<file path="config.mk">
export PLATFORM = asap7
export DESIGN_NAME = naval_board_ctrl
export DESIGN_NICKNAME = d
export VERILOG_FILES = /design/src/rtl/naval_board_ctrl.sv
export SDC_FILE = /design/constraint.sdc
export NUM_CORES = 1
export LEC_CHECK = 0
export ABC_AREA = 1
export BUFFER_PORTS_ARGS = -buffer_cell BUFx3_ASAP7_75t_R
export CAP_MARGIN = 20
export CELL_PAD_IN_SITES_DETAIL_PLACEMENT = 1
export CELL_PAD_IN_SITES_GLOBAL_PLACEMENT = 1
export CORE_UTILIZATION = 52
export CORNER = BC
export CTS_CLUSTER_SIZE = 28
export DETAILED_ROUTE_END_ITERATION = 10
export PLACE_DENSITY_LB_ADDON = 0.2
export SLEW_MARGIN = 25
export SYNTH_ARGS = -nofsm -noshare
export SYNTH_HDL_FRONTEND = slang
export SYNTH_SLANG_ARGS = --single-unit
</file>
<file path="constraint.sdc">
# times in ps, capacitances in fF
create_clock -name clk -period 1359 [get_ports clk]
set_clock_uncertainty 10 [all_clocks]
set_input_delay 135.9 -clock clk [delete_from_list [all_inputs] [get_ports clk]]
set_output_delay 135.9 -clock clk [all_outputs]
set_load 2 [all_outputs]
</file>
<file path="src/rtl/naval_board_ctrl.sv">
// Naval-battle board controller: ship and attack maps, shot classification,
// game FSM and column-scanned LED matrix drive.
module naval_board_ctrl #(
    parameter  int ROWS     = 7,
    parameter  int COLS     = 5,
    parameter  int SCAN_DIV = 4,
    localparam int RW       = $clog2(ROWS),
    localparam int CW       = $clog2(COLS),
    localparam int NW       = $clog2(ROWS*COLS+1)
) (
    input  logic                 clk,
    input  logic                 clr,
    input  logic                 load,
    input  logic [ROWS*COLS-1:0] ship_map,
    input  logic                 start,
    input  logic                 fire,
    input  logic [RW-1:0]        row,
    input  logic [CW-1:0]        col,
    input  logic                 view,
    output logic [COLS-1:0]      m_col,
    output logic [ROWS-1:0]      m_line,
    output logic                 result_valid,
    output logic [1:0]           result_code,
    output logic [NW-1:0]        hits,
    output logic [NW-1:0]        shots,
    output logic [NW-1:0]        ships_total,
    output logic [1:0]           state,
    output logic                 game_over
);

    localparam int N  = ROWS * COLS;
    localparam int IW = $clog2(N);
    localparam logic [RW:0]   ROWS_L = (RW+1)'(ROWS);
    localparam logic [CW:0]   COLS_L = (CW+1)'(COLS);
    localparam logic [NW-1:0] ONE_N  = NW'(1);

    typedef enum logic [1:0] {
        S_SETUP = 2'b00,
        S_PLAY  = 2'b01,
        S_OVER  = 2'b10
    } state_t;

    typedef enum logic [1:0] {
        R_MISS    = 2'b00,
        R_HIT     = 2'b01,
        R_REPEAT  = 2'b10,
        R_INVALID = 2'b11
    } code_t;

    state_t                state_q;
    code_t                 code_q;
    logic [N-1:0]          ship_q;
    logic [N-1:0]          attack_q;
    logic [SCAN_DIV-1:0]   presc;
    logic [CW-1:0]         scan_col;
    logic                  blink;

    logic                  shot_ok;
    logic [IW-1:0]         cell_idx;
    logic                  cell_ship;
    logic                  cell_seen;
    logic [NW-1:0]         load_total;
    logic [NW-1:0]         setup_total;

    function automatic logic [NW-1:0] popcount(input logic [N-1:0] m);
        logic [NW-1:0] cnt;
        cnt = '0;
        for (int i = 0; i < N; i++) cnt = cnt + NW'(m[i]);
        return cnt;
    endfunction

    // NOTE: every signal driven in always_comb gets a default first so no latch is inferred.
    always_comb begin
        shot_ok     = ({1'b0, row} < ROWS_L) && ({1'b0, col} < COLS_L);
        cell_idx    = IW'(row) * IW'(COLS) + IW'(col);
        cell_ship   = 1'b0;
        cell_seen   = 1'b0;
        if (shot_ok) begin
            cell_ship = ship_q[cell_idx];
            cell_seen = attack_q[cell_idx];
        end
        load_total  = popcount(ship_map);
        // A load in the same cycle as start must be judged on the new map.
        setup_total = load ? load_total : ships_total;
    end

    // NOTE: sequential state uses non-blocking assignments only, so all registers
    // see pre-edge values regardless of statement order.
    // NOTE: the maps are flop arrays, not RAM, so they take the async reset like any register.
    always_ff @(posedge clk or posedge clr) begin
        if (clr) begin
            state_q      <= S_SETUP;
            code_q       <= R_MISS;
            result_valid <= 1'b0;
            ship_q       <= '0;
            attack_q     <= '0;
            hits         <= '0;
            shots        <= '0;
            ships_total  <= '0;
        end else begin
            result_valid <= 1'b0;
            unique case (state_q)
                S_SETUP: begin
                    if (load) begin
                        ship_q      <= ship_map;
                        ships_total <= load_total;
                    end
                    if (start && setup_total != '0) state_q <= S_PLAY;
                end
                S_PLAY: begin
                    if (fire) begin
                        result_valid <= 1'b1;
                        if (!shot_ok) begin
                            code_q <= R_INVALID;
                        end else if (cell_seen) begin
                            code_q <= R_REPEAT;
                        end else begin
                            attack_q[cell_idx] <= 1'b1;
                            shots              <= shots + ONE_N;
                            if (cell_ship) begin
                                code_q <= R_HIT;
                                hits   <= hits + ONE_N;
                                if (hits + ONE_N == ships_total) state_q <= S_OVER;
                            end else begin
                                code_q <= R_MISS;
                            end
                        end
                    end
                end
                S_OVER: begin
                    if (start) begin
                        state_q  <= S_SETUP;
                        code_q   <= R_MISS;
                        attack_q <= '0;
                        hits     <= '0;
                        shots    <= '0;
                    end
                end
                default: state_q <= S_SETUP;
            endcase
        end
    end

    // Column scan: one column per 2^SCAN_DIV clocks, blink flips once per frame.
    always_ff @(posedge clk or posedge clr) begin
        if (clr) begin
            presc    <= '0;
            scan_col <= '0;
            m_col    <= COLS'(1);
            blink    <= 1'b0;
        end else begin
            presc <= presc + SCAN_DIV'(1);
            if (presc == '1) begin
                m_col <= {m_col[COLS-2:0], m_col[COLS-1]};
                if (scan_col == CW'(COLS-1)) begin
                    scan_col <= '0;
                    blink    <= ~blink;
                end else begin
                    scan_col <= scan_col + CW'(1);
                end
            end
        end
    end

    always_comb begin
        m_line = '0;
        for (int r = 0; r < ROWS; r++) begin
            logic [IW-1:0] idx;
            logic          s;
            logic          a;
            idx = IW'(r * COLS) + IW'(scan_col);
            s   = ship_q[idx];
            a   = attack_q[idx];
            unique case (state_q)
                S_PLAY:  m_line[r] = view ? ((a & s) | (a & ~s & blink)) : s;
                S_OVER:  m_line[r] = a & s & blink;
                default: m_line[r] = s;
            endcase
        end
    end

    assign state       = state_q;
    assign result_code = code_q;
    assign game_over   = (state_q == S_OVER);

endmodule

</file>
<file path="asap7_excerpts/config.mk">
# Excerpt of asap7/config.mk
# A value set with ?= is a default, which the design's own settings replace.
export DONT_USE_CELLS          = *x1p*_ASAP7* *xp*_ASAP7*
export DONT_USE_CELLS          += SDF* ICG*
export IO_PLACER_H             ?= M4
export IO_PLACER_V             ?= M5
export PLACE_DENSITY ?= 0.60
export MIN_ROUTING_LAYER       ?= M2
export MIN_CLK_ROUTING_LAYER   ?= M4
export MAX_ROUTING_LAYER       ?= M7
</file>
<file path="asap7_excerpts/tech.lef">
# Excerpt of asap7/lef/asap7_tech_1x_201209.lef
LAYER M1
  TYPE ROUTING ;
  DIRECTION VERTICAL ;
  PITCH 0.036 ;
  WIDTH 0.018 ;
END M1
LAYER M2
  TYPE ROUTING ;
  DIRECTION HORIZONTAL ;
  WIDTH 0.018 ;
  PITCH 0.045 0.036 ;
END M2
LAYER M3
  TYPE ROUTING ;
  DIRECTION VERTICAL ;
  PITCH 0.036 ;
  WIDTH 0.018 ;
END M3
LAYER M4
  TYPE ROUTING ;
  DIRECTION HORIZONTAL ;
  PITCH 0.048 ;
  WIDTH 0.024 ;
END M4
LAYER M5
  TYPE ROUTING ;
  DIRECTION VERTICAL ;
  PITCH 0.048 ;
  WIDTH 0.024 ;
END M5
LAYER M6
  TYPE ROUTING ;
  DIRECTION HORIZONTAL ;
  PITCH 0.064 ;
  WIDTH 0.032 ;
END M6
LAYER M7
  TYPE ROUTING ;
  DIRECTION VERTICAL ;
  PITCH 0.064 ;
  WIDTH 0.032 ;
  TYPE ROUTING ;
  DIRECTION VERTICAL ;
END M7
# Excerpt of asap7/lef/asap7sc7p5t_28_R_1x_220121a.lef
SITE asap7sc7p5t
  CLASS CORE ;
  SIZE 0.054 BY 0.270 ;
END asap7sc7p5t
</file>
<file path="asap7_excerpts/setRC.tcl">
# Excerpt of asap7/setRC.tcl
# Resistance in kohm and capacitance in fF, per um of wire. Final timing uses extracted values instead.
set_layer_rc -layer M2 -resistance 4.62311E-02 -capacitance 1.84542E-01
set_layer_rc -layer M3 -resistance 3.63251E-02 -capacitance 1.53955E-01
set_layer_rc -layer M4 -resistance 2.03083E-02 -capacitance 1.89434E-01
set_layer_rc -layer M5 -resistance 1.93005E-02 -capacitance 1.71593E-01
set_layer_rc -layer M6 -resistance 1.18619E-02 -capacitance 1.76146E-01
set_layer_rc -layer M7 -resistance 1.25311E-02 -capacitance 1.47030E-01
set_wire_rc -signal -resistance 3.23151E-02 -capacitance 1.73323E-01
set_wire_rc -clock -resistance 5.13971E-02 -capacitance 1.44549E-01
</file>
<file path="asap7_excerpts/cells.lib">
/* Excerpt of the cell library that the flow read, with its values unchanged. Cells: for some kinds
   of gate, the type with the most instances after synthesis (run 1). It also covers part of the
   worst setup path after layout (run 1). Some of that path's arcs have their delay table, in full.
   Where several tables fit an arc's edges, the slowest sets its delay; tables that set no delay on
   this path are left out. The other tables are samples, cut to their first index points. Units and
   nominal conditions, the same in each file, are given once. Everything else is left out. */
/* asap7/lib/NLDM/asap7sc7p5t_AO_RVT_FF_nldm_211120.lib.gz */
library (asap7sc7p5t_AO_RVT_FF_nldm_211120) {
  delay_model : table_lookup;
  capacitive_load_unit (1,ff);
  leakage_power_unit : "1pW";
  time_unit : "1ps";
  voltage_unit : "1V";
  nom_temperature : 0;
  nom_voltage : 0.77;
  operating_conditions (PVT_0P77V_0C) {
    process : 1;
    temperature : 0;
    voltage : 0.77;
  }
  cell (AO21x1_ASAP7_75t_R) {
    area : 0.08748;
    leakage_power () {
      value : 82.0151;
    }
    pin (Y) {
      direction : output;
      function : "(A1 * A2) + (B)";
    }
    pin (A1) {
      direction : input;
      capacitance : 0.620008;
      rise_capacitance : 0.620008;
      fall_capacitance : 0.611597;
    }
    pin (A2) {
      direction : input;
      capacitance : 0.634173;
      rise_capacitance : 0.634173;
      fall_capacitance : 0.634001;
    }
    pin (B) {
      direction : input;
      capacitance : 0.634463;
      rise_capacitance : 0.626818;
      fall_capacitance : 0.634463;
    }
  }
}
/* asap7/lib/NLDM/asap7sc7p5t_INVBUF_RVT_FF_nldm_220122.lib.gz */
library (asap7sc7p5t_INVBUF_RVT_FF_nldm_211120) {
  cell (INVx1_ASAP7_75t_R) {
    area : 0.04374;
    leakage_power () {
      value : 32.6162;
    }
    pin (Y) {
      direction : output;
      function : "!A";
    }
    pin (A) {
      direction : input;
      capacitance : 0.683716;
      rise_capacitance : 0.683678;
      fall_capacitance : 0.683716;
    }
  }
}
/* asap7/lib/NLDM/asap7sc7p5t_OA_RVT_FF_nldm_211120.lib.gz */
library (asap7sc7p5t_OA_RVT_FF_nldm_211120) {
  lu_table_template (delay_template_7x7_x1) {
    variable_1 : input_net_transition;
    variable_2 : total_output_net_capacitance;
  }
  cell (OAI21x1_ASAP7_75t_R) {
    area : 0.11664;
    pin (Y) {
      direction : output;
      function : "(!A1 * !A2) + (!B)";
      timing () {
        related_pin : "A2";
        timing_sense : negative_unate;
        timing_type : combinational;
        cell_rise (delay_template_7x7_x1) {
          index_1 ("5, 10, 20, 40, 80, 160, 320");
          index_2 ("0.72, 1.44, 2.88, 5.76, 11.52, 23.04, 46.08");
          values ( \
            "7.62249, 9.5004, 13.1941, 20.5259, 35.1274, 64.3086, 122.646", \
            "8.79694, 10.7015, 14.4116, 21.754, 36.3768, 65.5727, 123.861", \
            "10.6223, 12.7978, 16.8088, 24.1873, 38.8103, 68.0325, 126.366", \
            "13.2696, 15.9262, 20.5735, 28.794, 43.4584, 72.717, 131.206", \
            "17.2274, 20.5181, 26.2519, 36.0986, 52.9224, 82.4706, 140.835", \
            "23.354, 27.4966, 34.5892, 46.7621, 66.4664, 100.974, 160.968", \
            "32.9131, 38.2257, 47.4283, 62.7154, 87.3468, 128.026, 197.173" \
          );
        }
      }
    }
    pin (A1) {
      direction : input;
      capacitance : 1.23921;
      rise_capacitance : 1.23921;
      fall_capacitance : 1.22492;
    }
    pin (A2) {
      direction : input;
      capacitance : 1.07892;
      rise_capacitance : 1.07761;
      fall_capacitance : 1.07892;
    }
    pin (B) {
      direction : input;
      capacitance : 1.37889;
      rise_capacitance : 1.37827;
      fall_capacitance : 1.37889;
    }
  }
}
/* asap7/lib/NLDM/asap7sc7p5t_SIMPLE_RVT_FF_nldm_211120.lib.gz */
library (asap7sc7p5t_SIMPLE_RVT_FF_nldm_250407) {
  lu_table_template (delay_template_7x7) {
    variable_1 : input_net_transition;
    variable_2 : total_output_net_capacitance;
  }
  power_lut_template (power_template_7x7) {
    variable_1 : input_transition_time;
    variable_2 : total_output_net_capacitance;
  }
  cell (FAx1_ASAP7_75t_R) {
    area : 0.20412;
    pin (CON) {
      direction : output;
      function : "(!A * !B) + (!A * !CI) + (!B * !CI)";
      timing () {
        related_pin : "CI";
        timing_sense : negative_unate;
        timing_type : combinational;
        when : "(!A * B)";
        cell_rise (delay_template_7x7) {
          index_1 ("5, 10, 20, 40, 80, 160, 320");
          index_2 ("0.72, 1.44, 2.88, 5.76, 11.52, 23.04, 46.08");
          values ( \
            "13.4748, 17.357, 24.9282, 39.8634, 69.5852, 128.93, 247.564", \
            "14.9002, 18.8075, 26.4331, 41.4159, 71.1427, 130.533, 249.192", \
            "17.9819, 21.8717, 29.5052, 44.5427, 74.3594, 133.754, 252.422", \
            "23.0376, 27.7676, 35.8551, 50.8996, 80.7694, 140.195, 258.893", \
            "29.8491, 36.0523, 46.5197, 63.7903, 93.7402, 153.196, 271.911", \
            "39.5308, 47.439, 60.9668, 83.2717, 119.301, 179.353, 298.026", \
            "53.6574, 63.7387, 81.1901, 110.409, 157.159, 230.078, 350.627" \
          );
        }
      }
    }
    pin (SN) {
      direction : output;
      function : "(A * B * !CI) + (A * !B * CI) + (!A * B * CI) + (!A * !B * !CI)";
    }
    pin (A) {
      direction : input;
      capacitance : 2.04328;
      rise_capacitance : 2.04328;
      fall_capacitance : 2.0414;
    }
    pin (B) {
      direction : input;
      capacitance : 2.24198;
      rise_capacitance : 2.23871;
      fall_capacitance : 2.24198;
    }
    pin (CI) {
      direction : input;
      capacitance : 1.65129;
      rise_capacitance : 1.64904;
      fall_capacitance : 1.65129;
    }
  }
  cell (NAND2x1_ASAP7_75t_R) {
    area : 0.08748;
    cell_leakage_power : 73.0228;
    leakage_power () {
      value : 73.0228;
    }
    pin (Y) {
      direction : output;
      function : "(!A) + (!B)";
      timing () {
        related_pin : "A";
        timing_sense : negative_unate;
        timing_type : combinational;
        cell_rise (delay_template_7x7) {
          index_1 ("5, 10, 20, 40, 80, 160, 320");
          index_2 ("0.72, 1.44, 2.88, 5.76, 11.52, 23.04, 46.08");
          values ( \
            "7.75494, 9.7572, 13.6493, 21.2951, 36.4812, 66.7706, 127.311", \
            "9.39398, 11.4082, 15.3268, 23.0008, 38.2052, 68.507, 129.047", \
            "12.2943, 14.6909, 18.764, 26.4519, 41.6977, 72.0438, 132.584", \
            "16.4925, 19.5726, 24.8797, 33.49, 48.736, 79.0879, 139.679", \
            "22.6271, 26.6672, 33.6571, 44.9163, 62.784, 93.2773, 153.858", \
            "31.9254, 37.2873, 46.4897, 61.2265, 84.8613, 121.191, 182.38", \
            "47.13, 54.009, 65.6682, 85.2453, 116.418, 164.373, 238.201" \
          );
        }
      }
      internal_power () {
        related_pin : "B";
        rise_power (power_template_7x7) {
          index_1 ("5, 10, 20");
          index_2 ("0.72, 1.44");
          values ( \
            "0.258992, 0.283162", \
            "0.236216, 0.257186", \
            "0.228164, 0.240709" \
          );
        }
      }
    }
    pin (A) {
      direction : input;
      capacitance : 1.07898;
      rise_capacitance : 1.07898;
      fall_capacitance : 1.04531;
    }
    pin (B) {
      direction : input;
      capacitance : 1.08055;
      rise_capacitance : 1.07894;
      fall_capacitance : 1.08055;
    }
  }
}
/* asap7/lib/NLDM/asap7sc7p5t_SEQ_RVT_FF_nldm_220123.lib */
library (asap7sc7p5t_SEQ_RVT_FF_nldm_220123) {
  power_lut_template (passive_power_template_7x1) {
    variable_1 : input_transition_time;
  }
  cell (DFFASRHQNx1_ASAP7_75t_R) {
    area : 0.37908;
    leakage_power () {
      value : 190.671;
    }
    pin (QN) {
      direction : output;
      function : "IQN";
    }
    pin (CLK) {
      direction : input;
      capacitance : 0.503152;
      rise_capacitance : 0.503152;
      fall_capacitance : 0.502958;
      internal_power () {
        when : "(!D * !RESETN * !SETN * !QN)";
        rise_power (passive_power_template_7x1) {
          index_1 ("5, 10, 20");
          values ( \
            "0.3345, 0.32966, 0.324972" \
          );
        }
      }
    }
    pin (D) {
      direction : input;
      capacitance : 0.623429;
      rise_capacitance : 0.623429;
      fall_capacitance : 0.620511;
    }
    pin (RESETN) {
      direction : input;
      capacitance : 0.802909;
      rise_capacitance : 0.802909;
      fall_capacitance : 0.800303;
    }
    pin (SETN) {
      direction : input;
      capacitance : 1.16446;
      rise_capacitance : 1.16211;
      fall_capacitance : 1.16446;
    }
    ff (IQN,IQNN) {
      clear : "!SETN";
      clocked_on : "CLK";
      next_state : "!D";
      preset : "!RESETN";
    }
  }
}
</file>
---- Word-level counts from Yosys, hierarchy flattened ----
Cells that the tools add are included.
storage, ports and cells
  bits in registers ....................... 106
  input bits .............................. 47
  output and inout port bits .............. 36
  logic and storage cells ................. 219
operators by class
  $add $sub $neg .......................... 45
  multipliers ............................. 1
  $lt $le $gt $ge ......................... 11
  eq/ne operators ......................... 12
  muxes and demuxes ....................... 82
  bitwise logic cells ..................... 44
  reduce and logical (&&, ||, !) cells .... 12
operators by type and width
  cell                                                                          number
  6-bit by 1-bit adder with 6-bit output                                        29
  35-bit 2-to-1 mux                                                             4
  1-bit binary-select mux with 6-bit select                                     14
  35-bit one-hot mux with 2 select lines                                        1
  6-bit 2-to-1 mux                                                              9
  35-bit OR                                                                     1
  1-bit 2-to-1 mux                                                              29
  1-bit AND                                                                     28
  6-bit by 7-bit less-than comparator with 1-bit output, second input constant  4
  6-bit one-hot mux with 2 select lines                                         2
  2-bit 2-to-1 mux                                                              10
  5-bit by 3-bit adder with 6-bit output, first input constant                  3
  5-bit by 7-bit less-than comparator with 1-bit output, second input constant  2
  2-bit != test, second input constant                                          7
  1-bit one-hot mux with 2 select lines                                         7
  6-bit by 1-bit adder with 6-bit output, second input constant                 2
  4-bit by 3-bit adder with 5-bit output, first input constant                  2
  1-bit inverter                                                                8
  3-bit by 7-bit less-than comparator with 1-bit output, second input constant  1
  4-bit by 7-bit less-than comparator with 1-bit output, second input constant  1
  1-bit OR                                                                      7
  7-bit AND reduction                                                           1
  5-bit by 1-bit adder with 6-bit output                                        1
  6-bit by 3-bit adder with 6-bit output                                        1
  28 further kinds                                                              33

---- Longest topological paths before layout ----
Gate-level depths: netlist (run 1).
  depth after elaboration ................. 39
  gate-level depth with buffers ........... 25
  depth with buffers taken out ............ 25

---- Worst setup path after synthesis (run 1) ----
OpenSTA, ideal clock, no wires.
  kind .................................... input-to-reg
  from .................................... input port ship_map[25]
  to ...................................... register state_q[1], in the netlist state[1]
  library setup time ...................... 15.4 ps
  arrival time ............................ 617.2 ps
  data required time ...................... 1,333.6 ps
  slack ................................... 716.4 ps
  stages .................................. 24
  path buffers ............................ 0
  path through ............................ INVx1 -> FAx1 -> INVx1 -> FAx1 -> INVx1 -> FAx1 -> INVx1 -> FAx1 -> INVx1 -> FAx1 -> INVx1 -> FAx1 -> INVx1 -> FAx1 -> FAx1 -> AND3x1 -> AND2x2 -> NAND2x1 -> AOI21x1 -> OAI21x1 -> NAND3x1 -> INVx1 -> NAND2x1 -> OAI21x1
between the ends
  cells in the longest elaborated chain, start to end .. 15
ends and longest elaborated chain
  element                                                RTL line  text
  from (decl)                                            14        input logic [ROWS*COLS-1:0] ship_map,
  6-bit by 1-bit adder with 6-bit output (10 in series)  68        for (int i = 0; i < N; i++) cnt = cnt + NW'(m[i]);
  6-bit 2-to-1 mux                                       -
  6-bit nonzero test                                     108       if (start && setup_total != '0) state_q <= S_PLAY;
  1-bit logical AND                                      108
  2-bit != test (no line)                                -
  7-bit AND reduction (no line)                          -
  to (signal assigned)                                   108
  to (signal assigned)                                   123       if (hits + ONE_N == ships_total) state_q <= S_OVER;
  to (signal assigned)                                   132       state_q <= S_SETUP;
  to (decl)                                              50        state_t state_q;
Every way passes these cells.
A chain may end at the register's enable or synchronous reset.

---- Worst setup path after layout (run 1) ----
Same ends and word-level chain as after synthesis.

---- Cells and area after synthesis (run 1), for the excerpt's cell types ----
cells by type
  cell type                      number  area (um2)
  NAND2x1                        190     16.621
  INVx1                          178     7.786
  AO21x1                         142     12.422
  DFFASRHQNx1                    106     40.182
  OAI21x1                        83      9.681
  FAx1                           28      5.715
  types not in the excerpt (29)  387     41.772
  total                          1,114   134.180

---- Cell delays on the worst setup path of the routed design (run 1) ----
With extracted wires. A load is pins plus wire; the timer also models wire resistance, so a delay can differ from the table's value at that load.
launch
  kind .................................... input-to-reg
  input arrival ........................... 135.9 ps
arcs
  cell type      pins       edges         wire delay to the input (ps)  slew at the input (ps)  fanout  load capacitance (fF)  arc delay (ps)
  BUFx3          A to Y     rise to rise  0.0                           0.2                     2       1.51                   10.2
  INVx1          A to Y     rise to fall  0.1                           6.4                     1       2.28                   8.7
  FAx1           B to CON   fall to rise  0.1                           13.3                    2       1.63                   22.2
  FAx1           CON to SN  rise to fall  0.0                           33.5                    1       0.74                   13.0
  INVx1          A to Y     fall to rise  0.1                           20.2                    1       2.48                   14.7
  FAx1           B to CON   rise to fall  0.3                           19.6                    1       2.36                   23.1
  FAx1           CON to SN  fall to rise  0.0                           37.2                    1       0.74                   16.2
  INVx1          A to Y     rise to fall  0.1                           30.0                    1       1.96                   13.3
  FAx1           CI to CON  fall to rise  0.2                           17.1                    1       2.43                   26.2
  FAx1           CON to SN  rise to fall  0.0                           42.7                    1       0.81                   14.6
  INVx1          A to Y     fall to rise  0.1                           21.0                    1       2.81                   15.9
  FAx1           B to CON   rise to fall  0.4                           21.6                    1       2.10                   22.7
  (+7 left out)  -          -             -                             -                       -       -                      -
  INVx1          A to Y     rise to fall  0.1                           25.6                    1       1.89                   12.3
  FAx1           CI to CON  fall to rise  0.2                           15.7                    3       3.65                   32.2
  FAx1           A to SN    rise to fall  0.2                           56.4                    2       2.06                   54.7
  AND3x1         B to Y     fall to fall  0.2                           45.9                    1       0.60                   19.2
  AND2x2         B to Y     fall to fall  0.0                           6.5                     1       1.07                   13.8
  NAND2x1        A to Y     fall to rise  0.0                           6.3                     1       1.23                   9.6
  AOI21x1        A2 to Y    rise to fall  0.1                           12.3                    1       1.50                   8.9
  OAI21x1        A2 to Y    fall to rise  0.2                           12.6                    1       1.46                   11.3
  NAND3x1        B to Y     rise to fall  0.1                           15.8                    2       1.91                   10.8
  INVx1          A to Y     fall to rise  0.1                           14.3                    2       2.54                   13.0
  NAND2x1        B to Y     rise to fall  0.2                           18.7                    1       1.14                   8.7
  OAI21x1        A2 to Y    fall to rise  0.1                           15.4                    1       0.72                   9.8
end of the path
  arrival time ............................ 665.7 ps
  data required time ...................... 1,385.6 ps
  slack ................................... 719.9 ps

==> results.sh, run 1 <==
export IMPL_fin_nets=1340
export IMPL_reg2reg_slack_ps=922
export IMPL_m3_usage_pct=26.3
export IMPL_wirelength_um=3230
export IMPL_yosys_top_cells_area="DFFASRHQNx1, NAND2x1, AO21x1, OAI21x1, NOR2x1"
export IMPL_die_area_sq_um=326
export IMPL_dpl_hpwl_um=2410
export IMPL_ff2ff_path_depth=10
export IMPL_crit_required_ps=1386
export IMPL_initial_utilization_pct=52.7
export IMPL_final_util_pct=58.2
export IMPL_wl_m3_um=1690
export IMPL_p_leak_nw=84.8
export IMPL_post_cts_setup_buffers=0
export IMPL_syn_to_final_growth_pct=10.4
export IMPL_cts_tree="built"
export IMPL_ys_seq_area_share_pct=29.9
export IMPL_htreeDepth=3
export IMPL_stdcell_count=1388
export IMPL_grt_max_degree=65
export IMPL_synthTopCellsByCount="NAND2x1, INVx1, AO21x1, DFFASRHQNx1, NOR2x1"
export IMPL_fin_crit_sh_pct=47.0
export IMPL_r2r_start="state[1]$_DFFE_PP0P_"
export IMPL_syn_inst=1114
export IMPL_gp_congestion=0.586
export IMPL_cts_num_sinks=106
export IMPL_max_slew_margin_pct=39.0
export IMPL_worst_setup_path_end_kind="register"
export IMPL_clock_root_buffer="BUFx4"
export IMPL_first_iter_violations=211
export IMPL_holdBufCountCts=0
export IMPL_worstPathArrival_ps=666
export IMPL_grt_usage_pct=12.1
export IMPL_use_m2_pct=27.4
export IMPL_n_antenna_cell=0
export IMPL_power_per_cell_area_nw_per_um2=3940
export IMPL_yosys_register_bits=106
export IMPL_rows=59
export IMPL_core_area_sq_um=255
export IMPL_hp_start="presc[0]$_DFF_PP0_"
export IMPL_grt_setup_unrepaired="false"
export IMPL_max_freq_ghz=1.56
export IMPL_cts_clk_slew_worst_paths_ps=28
export IMPL_firstDrtPassIters=4
export IMPL_clkLatencyLatePin_ps=54
export IMPL_clk_path_buf_depth=2
export IMPL_hp_class="reg -> reg"
export IMPL_via_count=10000
export IMPL_synth_async_sr_flop_share_pct=100
export IMPL_final_hold_violation_count=0
export IMPL_synthDistinctLibCells=35
export IMPL_holdPathStages=0
export IMPL_slew_violations=0
export IMPL_die_h_um=18.1
export IMPL_post_place_cells=1366
export IMPL_overflow=0
export IMPL_tightest_slew_ps=195
export IMPL_cp_start_kind="input port"
export IMPL_use_m4_pct=2.35
export IMPL_min_to="presc[0]$_DFF_PP0_"
export IMPL_synth_top_cell_area_share_pct=29.9
export IMPL_synth_area_per_cell_sq_um=0.120
export IMPL_busiest_layer="M2"
export IMPL_grt_pass1_vias=9522
export IMPL_die_w_um=18.1
export IMPL_timing_worst_setup_path_type="in -> reg"
export IMPL_io_pins=83
export IMPL_final_min_clock_period_ps=639
export IMPL_status="finished clean"
export IMPL_ant_nets=0
export IMPL_setup_viol=0
export IMPL_cts_buffers=9
export IMPL_critical_path_peak_fanout=3
export IMPL_grt_pass1_wl_um=5000
export IMPL_cap_violations=0
export IMPL_yosysTopAreaCell="DFFASRHQNx1"
export IMPL_netlist_area_sq_um=134
export IMPL_hold_ws_ps=26.9
export IMPL_wl_per_cell_um=2.32
export IMPL_drc_errors=0
export IMPL_rr_endpoint="attack_q[5]$_DFFE_PP0P_"
export IMPL_nFillCells=1956
export IMPL_timing_setup_tns_ps=0
export IMPL_ir_drop_mv=2.25
export IMPL_wl_m2_um=1180
export IMPL_ys_warn_count=1
export IMPL_synth_ff_type="DFFASRHQNx1"
export IMPL_cts_repair_resized=0
export IMPL_dr_wl_m4_um=280
export IMPL_synth_most_common_cell="NAND2x1"
export IMPL_drive_gt1_share_pct=17.1
export IMPL_numPortBuffers=82
export IMPL_drt_vias_per_instance=7.23
report_power, final:
part / total (mW) / internal [mW] / switching (mW)
clock: 0.0670 / 0.0205 / 0.0465
sequential: 0.144 / 0.123 / 0.0215
combinational: 0.372 / 0.161 / 0.211
critical path: stages:
cell and delay [ps]:
BUFx3 10, INVx1 9, FAx1 35, INVx1 15, FAx1 39, INVx1 13
FAx1 41, INVx1 16, FAx1 38, INVx1 13, FAx1 40, INVx1 12
FAx1 41, INVx1 12, FAx1 32, FAx1 55, AND3x1 19, AND2x2 14
NAND2x1 10, AOI21x1 9, OAI21x1 11, NAND3x1 11, INVx1 13, NAND2x1 9
OAI21x1 10
stage by stage:
stage,worst slack (ps),area [sq um],power [mW]
after CTS,710,147,0.582
after detailed placement,655,145,0.517
after global routing,694,148,0.604
after floorplan,716,139,0.472
after global placement,667,145,0.512
final,720,148,0.583
flip-flops by register name (all words and copies together), names as in the netlist:
name	count
scan_col	3
state	2
attack_q	35
m_col	5
shots	6
result_code	2
ships_total	6
ship_q	35
result_valid	1
presc	4
hits	6
blink	1
area by class of cell:
class / instances / area, sq um / share of cell area [%]
Tap cell: 118 / 3.44 / 2.32
Multi-Input combinational cell: 769 / 81.0 / 54.7
Inverter: 180 / 7.92 / 5.35
Tie cell: 106 / 4.64 / 3.13
Sequential cell: 106 / 40.2 / 27.1
Clock buffer: 9 / 0.919 / 0.620
Clock inverter: 7 / 1.14 / 0.768
Timing Repair Buffer: 93 / 8.86 / 5.99
cell usage in the layout (no fill, tap or decap), types with 38 or more instances in the layout:
cell and instances:
OAI21x1 83, AO21x1 142, NOR2x1 100, NAND2x1 190
INVx1 177, AOI21x1 38, BUFx3 87, TIEHIx1 106
DFFASRHQNx1 106, OA21x2 38
layer usage:
| metal | part of all wire [%] | vias to the layer above |
|---|---|---|
| M3 | 52 | 592 |
| M7 | 0 | - |
| M5 | 2.3 | 0 |
| M6 | 0 | 0 |
| M1 | - | 3715 |
| M4 | 8.7 | 79 |
| M2 | 36 | 5653 |
cell families (layout without fill, tap and decap cells):
| family | count (synthesis) | count (layout) | synth area share [%] |
|---|---|---|---|
| DFF | 106 | 106 | 29.9 |
| other | 1 | 106 | 0.0326 |
| adders and majority gates | 30 | 30 | 4.46 |
| and+or+nand+nor | 349 | 349 | 23.6 |
| xor gates and xnor gates | 35 | 35 | 4.19 |
| buffers and inverters | 238 | 289 | 9.66 |
| AOI/OAI and AO/OA | 355 | 355 | 28.2 |
how the worst max path moves through the flow:
| stage | startpoint | to | slack (ps) | cells past startpoint |
|---|---|---|---|---|
| finish | ship_map[25] | state[1]$_DFFE_PP0P_ | 720 | 25 |
| global route | ship_map[25] | state[1]$_DFFE_PP0P_ | 694 | 25 |
| CTS | row[0] | attack_q[5]$_DFFE_PP0P_ | 710 | 18 |
| detailed placement | row[0] | attack_q[5]$_DFFE_PP0P_ | 655 | 18 |
| global placement | row[0] | attack_q[4]$_DFFE_PP0P_ | 667 | 18 |
| floorplan | ship_map[25] | state[1]$_DFFE_PP0P_ | 716 | 24 |
(Power assumes the default switching activity.)
==> run 2, diff against run 1 <==
--- a/config.mk
+++ b/config.mk
@@ -5,12 +5,12 @@
 export SDC_FILE = /design/constraint.sdc
 export NUM_CORES = 1
 export LEC_CHECK = 0
-export ABC_AREA = 1
+export ABC_AREA = 0
 export BUFFER_PORTS_ARGS = -buffer_cell BUFx3_ASAP7_75t_R
 export CAP_MARGIN = 20
 export CELL_PAD_IN_SITES_DETAIL_PLACEMENT = 1
 export CELL_PAD_IN_SITES_GLOBAL_PLACEMENT = 1
-export CORE_UTILIZATION = 52
+export CORE_UTILIZATION = 48
 export CORNER = BC
 export CTS_CLUSTER_SIZE = 28
 export DETAILED_ROUTE_END_ITERATION = 10
==> constraint.sdc (replaced) <==
# times in ps, capacitances in fF
create_clock -name clk -period 630 [get_ports clk]
set_clock_uncertainty 10 [all_clocks]
set_input_delay 63 -clock clk [delete_from_list [all_inputs] [get_ports clk]]
set_output_delay 63 -clock clk [all_outputs]
set_load 2 [all_outputs]
==> run 2 against run 1 <==
Net effect: combinational power grew 52%; critical path depth shrank 1; count of clock-buffer cells in the layout rose by 2; register-to-register slack lost 680 ps; worst setup slack lost 670 ps; routed wire length fell by 14%; cell count down 15%; clock power increased by 130%; critical endpoint is now state[0]$_DFFE_PP0P_.
==> results.sh, run 2 <==
export IMPL_power_frac_clock_pct=15.9
export IMPL_n_antenna_cell=0
export IMPL_ff2ff_path_depth=6
export IMPL_synthTopCellsByCount="INVx1, DFFASRHQNx1, NAND2x1, AO21x1, OA21x2"
export IMPL_cts_num_sinks=106
export IMPL_holdPathStages=2
export IMPL_rr_endpoint="attack_q[0]$_DFFE_PP0P_"
export IMPL_io_pins=83
export IMPL_wl_per_cell_um=2.35
export IMPL_clk_path_buf_depth=2
export IMPL_yosysTopAreaCell="DFFASRHQNx1"
export IMPL_clkLatencyLatePin_ps=54
export IMPL_synthDistinctLibCells=40
export IMPL_htreeDepth=3
export IMPL_cts_repair_resized=0
export IMPL_cts_tree="built"
export IMPL_cts_clk_slew_worst_paths_ps=26
export IMPL_swShare_pct=41.7
export IMPL_p_seq_share_pct=26.7
export IMPL_ir_drop_mv=3.99
export IMPL_synth_async_sr_flop_share_pct=100
export IMPL_hp_class="in -> reg"
export IMPL_setup_viol=0
export IMPL_reg_top3="attack_q (35), ship_q (35)"
export IMPL_firstDrtPassIters=4
export IMPL_rows=57
export IMPL_dpl_hpwl_um=2040
export IMPL_final_common_cell="INVx1"
export IMPL_final_cell_area_sq_um=130
export IMPL_max_slew_margin_pct=31.8
export IMPL_first_iter_violations=175
export IMPL_overflow=0
export IMPL_grt_setup_unrepaired="false"
export IMPL_die_w_um=17.6
export IMPL_worst_setup_path_end_kind="register"
export IMPL_dr_wl_m4_um=234
export IMPL_drive_gt1_share_pct=29.2
export IMPL_holdBufCountCts=0
export IMPL_post_cts_setup_buffers=0
export IMPL_final_hold_violation_count=0
export IMPL_fin_crit_sh_pct=91.7
export IMPL_yosys_top_cells_area="DFFASRHQNx1, NAND2x1, INVx1, OA211x2, OA21x2"
export IMPL_syn_to_final_growth_pct=11.4
export IMPL_tightest_slew_ps=218
export IMPL_crit_required_ps=658
export IMPL_p_switching_mw=0.411
export IMPL_via_count=8899
export IMPL_critical_path_startpoint="ship_map[23]"
export IMPL_cellInternalPower_mw=0.575
export IMPL_hold_ws_ps=11.6
export IMPL_ys_seq_area_share_pct=34.3
export IMPL_synth_area_per_cell_sq_um=0.127
export IMPL_grt_pass1_wl_um=4340
export IMPL_synth_top_cell_area_share_pct=34.3
export IMPL_wl_m2_um=1070
export IMPL_initial_utilization_pct=48.9
export IMPL_p_comb_share_pct=57.3
export IMPL_r2r_start="state[1]$_DFFE_PP0P_"
export IMPL_grt_max_degree=62
export IMPL_endpoint="state[0]$_DFFE_PP0P_"
export IMPL_cts_buffers=9
export IMPL_wl_m3_um=1410
export IMPL_status="finished clean"
export IMPL_slew_violations=0
export IMPL_drt_vias_per_instance=7.51
export IMPL_ys_warn_count=1
export IMPL_core_area_sq_um=239
export IMPL_drc_errors=0
export IMPL_die_h_um=17.6
export IMPL_fin_nets=1141
export IMPL_worstPathArrival_ps=606
export IMPL_synth_most_common_cell="INVx1"
export IMPL_cap_violations=0
export IMPL_grt_usage_pct=11.1
export IMPL_reg2reg_slack_ps=237
export IMPL_p_leak_nw=78.6
export IMPL_syn_inst=922
export IMPL_ant_nets=0
export IMPL_gp_congestion=0.577
export IMPL_clock_root_buffer="BUFx4"
export IMPL_p_total_mw=0.987
export IMPL_placed_cell_area_sq_um=128
export IMPL_final_min_clock_period_ps=578
export IMPL_yosys_register_bits=106
export IMPL_timing_worst_setup_path_type="in -> reg"
export IMPL_grt_pass1_vias=8119
export IMPL_cp_start_kind="input port"
export IMPL_synth_ff_type="DFFASRHQNx1"
export IMPL_die_area_sq_um=310
export IMPL_wirelength_um=2790
export IMPL_power_per_cell_area_nw_per_um2=7570
export IMPL_layout_common_cells="INVx1, DFFASRHQNx1, TIEHIx1"
export IMPL_netlist_area_sq_um=117
export IMPL_numPortBuffers=82
export IMPL_critical_path_peak_fanout=2
export IMPL_max_freq_ghz=1.73
-- run 2: worst min-delay path by stage --
| stage | start | end | slack (ps) |
|---|---|---|---|
| finish | ship_map[15] | ship_q[15]$_DFFE_PP0P_ | 12 |
| global route | ship_map[15] | ship_q[15]$_DFFE_PP0P_ | 8 |
| CTS | ship_map[15] | ship_q[15]$_DFFE_PP0P_ | 10 |
| detailed placement | attack_q[13]$_DFFE_PP0P_ | attack_q[13]$_DFFE_PP0P_ | 29 |
| global placement | attack_q[14]$_DFFE_PP0P_ | attack_q[14]$_DFFE_PP0P_ | 29 |
| floorplan | attack_q[14]$_DFFE_PP0P_ | attack_q[14]$_DFFE_PP0P_ | 28 |
-- run 2: final cells by class --
type,instances,area [sq um]
clock buffer,11,1.33
clock inverter,5,0.948
fill,1761,109
inverter,156,6.84
multi-input combinational,597,65.0
sequential,106,40.2
tap,114,3.32
tie,106,4.64
timing repair buffer,90,8.16
-- run 2: per-layer routing --
| metal | GRT usage [%] | up-vias | part of all wire (%) |
|---|---|---|---|
| M2 | 26.5 | 5135 | 38 |
| M3 | 23.2 | 488 | 51 |
| M5 | 2.65 | 0 | 2.5 |
| M1 | - | 3214 | - |
| M6 | 0 | 0 | 0 |
| M7 | 0 | - | 0 |
| M4 | 1.84 | 62 | 8.4 |
-- run 2: kinds of logic after synthesis --
kind of cell	after synthesis	synth area share, %
simple gates	269	20.6
flops	106	34.3
xor+xnor	26	3.59
compound gates	268	25.8
fa+ha+maj	34	5.56
buf+inv	218	10.1
other cells	1	0.0374
-- run 2: metrics by stage --
stage          setup TNS [ps]  setup WS (ps)  instances  util, %
2_1_floorplan               0           40.9       1027        -
3_3_place_gp                0           9.41       1167     53.4
3_5_place_dp            -5.13          -5.13       1169     53.5
4_1_cts                     0           49.8       1185     54.5
5_1_grt                     0           28.1       1185     54.5
6_report                    0           52.2       1185     54.5
-- run 2: critical path, stage by stage --
cell and delay (ps):
BUFx3 10, INVx1 12, FAx1 35, INVx1 14
FAx1 41, INVx1 14, FAx1 36, INVx1 15
FAx1 44, INVx1 15, FAx1 37, INVx1 12
FAx1 44, INVx1 13, FAx1 23, FAx1 30
XNOR2x2 28, XNOR2x2 26, AND4x1 14, AO32x1 22
AND3x1 12, OR2x2 16, AO221x1 21, INVx1 7
-- run 2: power by group through the flow --
| stage | Sequential, mW | Combinational, mW | Clock (mW) |
|---|---|---|---|
| floorplan | 0.264 | 0.498 | 0 |
| global placement | 0.270 | 0.560 | 0 |
| detailed placement | 0.270 | 0.566 | 0 |
| CTS | 0.264 | 0.567 | 0.158 |
| global route | 0.266 | 0.589 | 0.165 |
| finish | 0.264 | 0.566 | 0.157 |
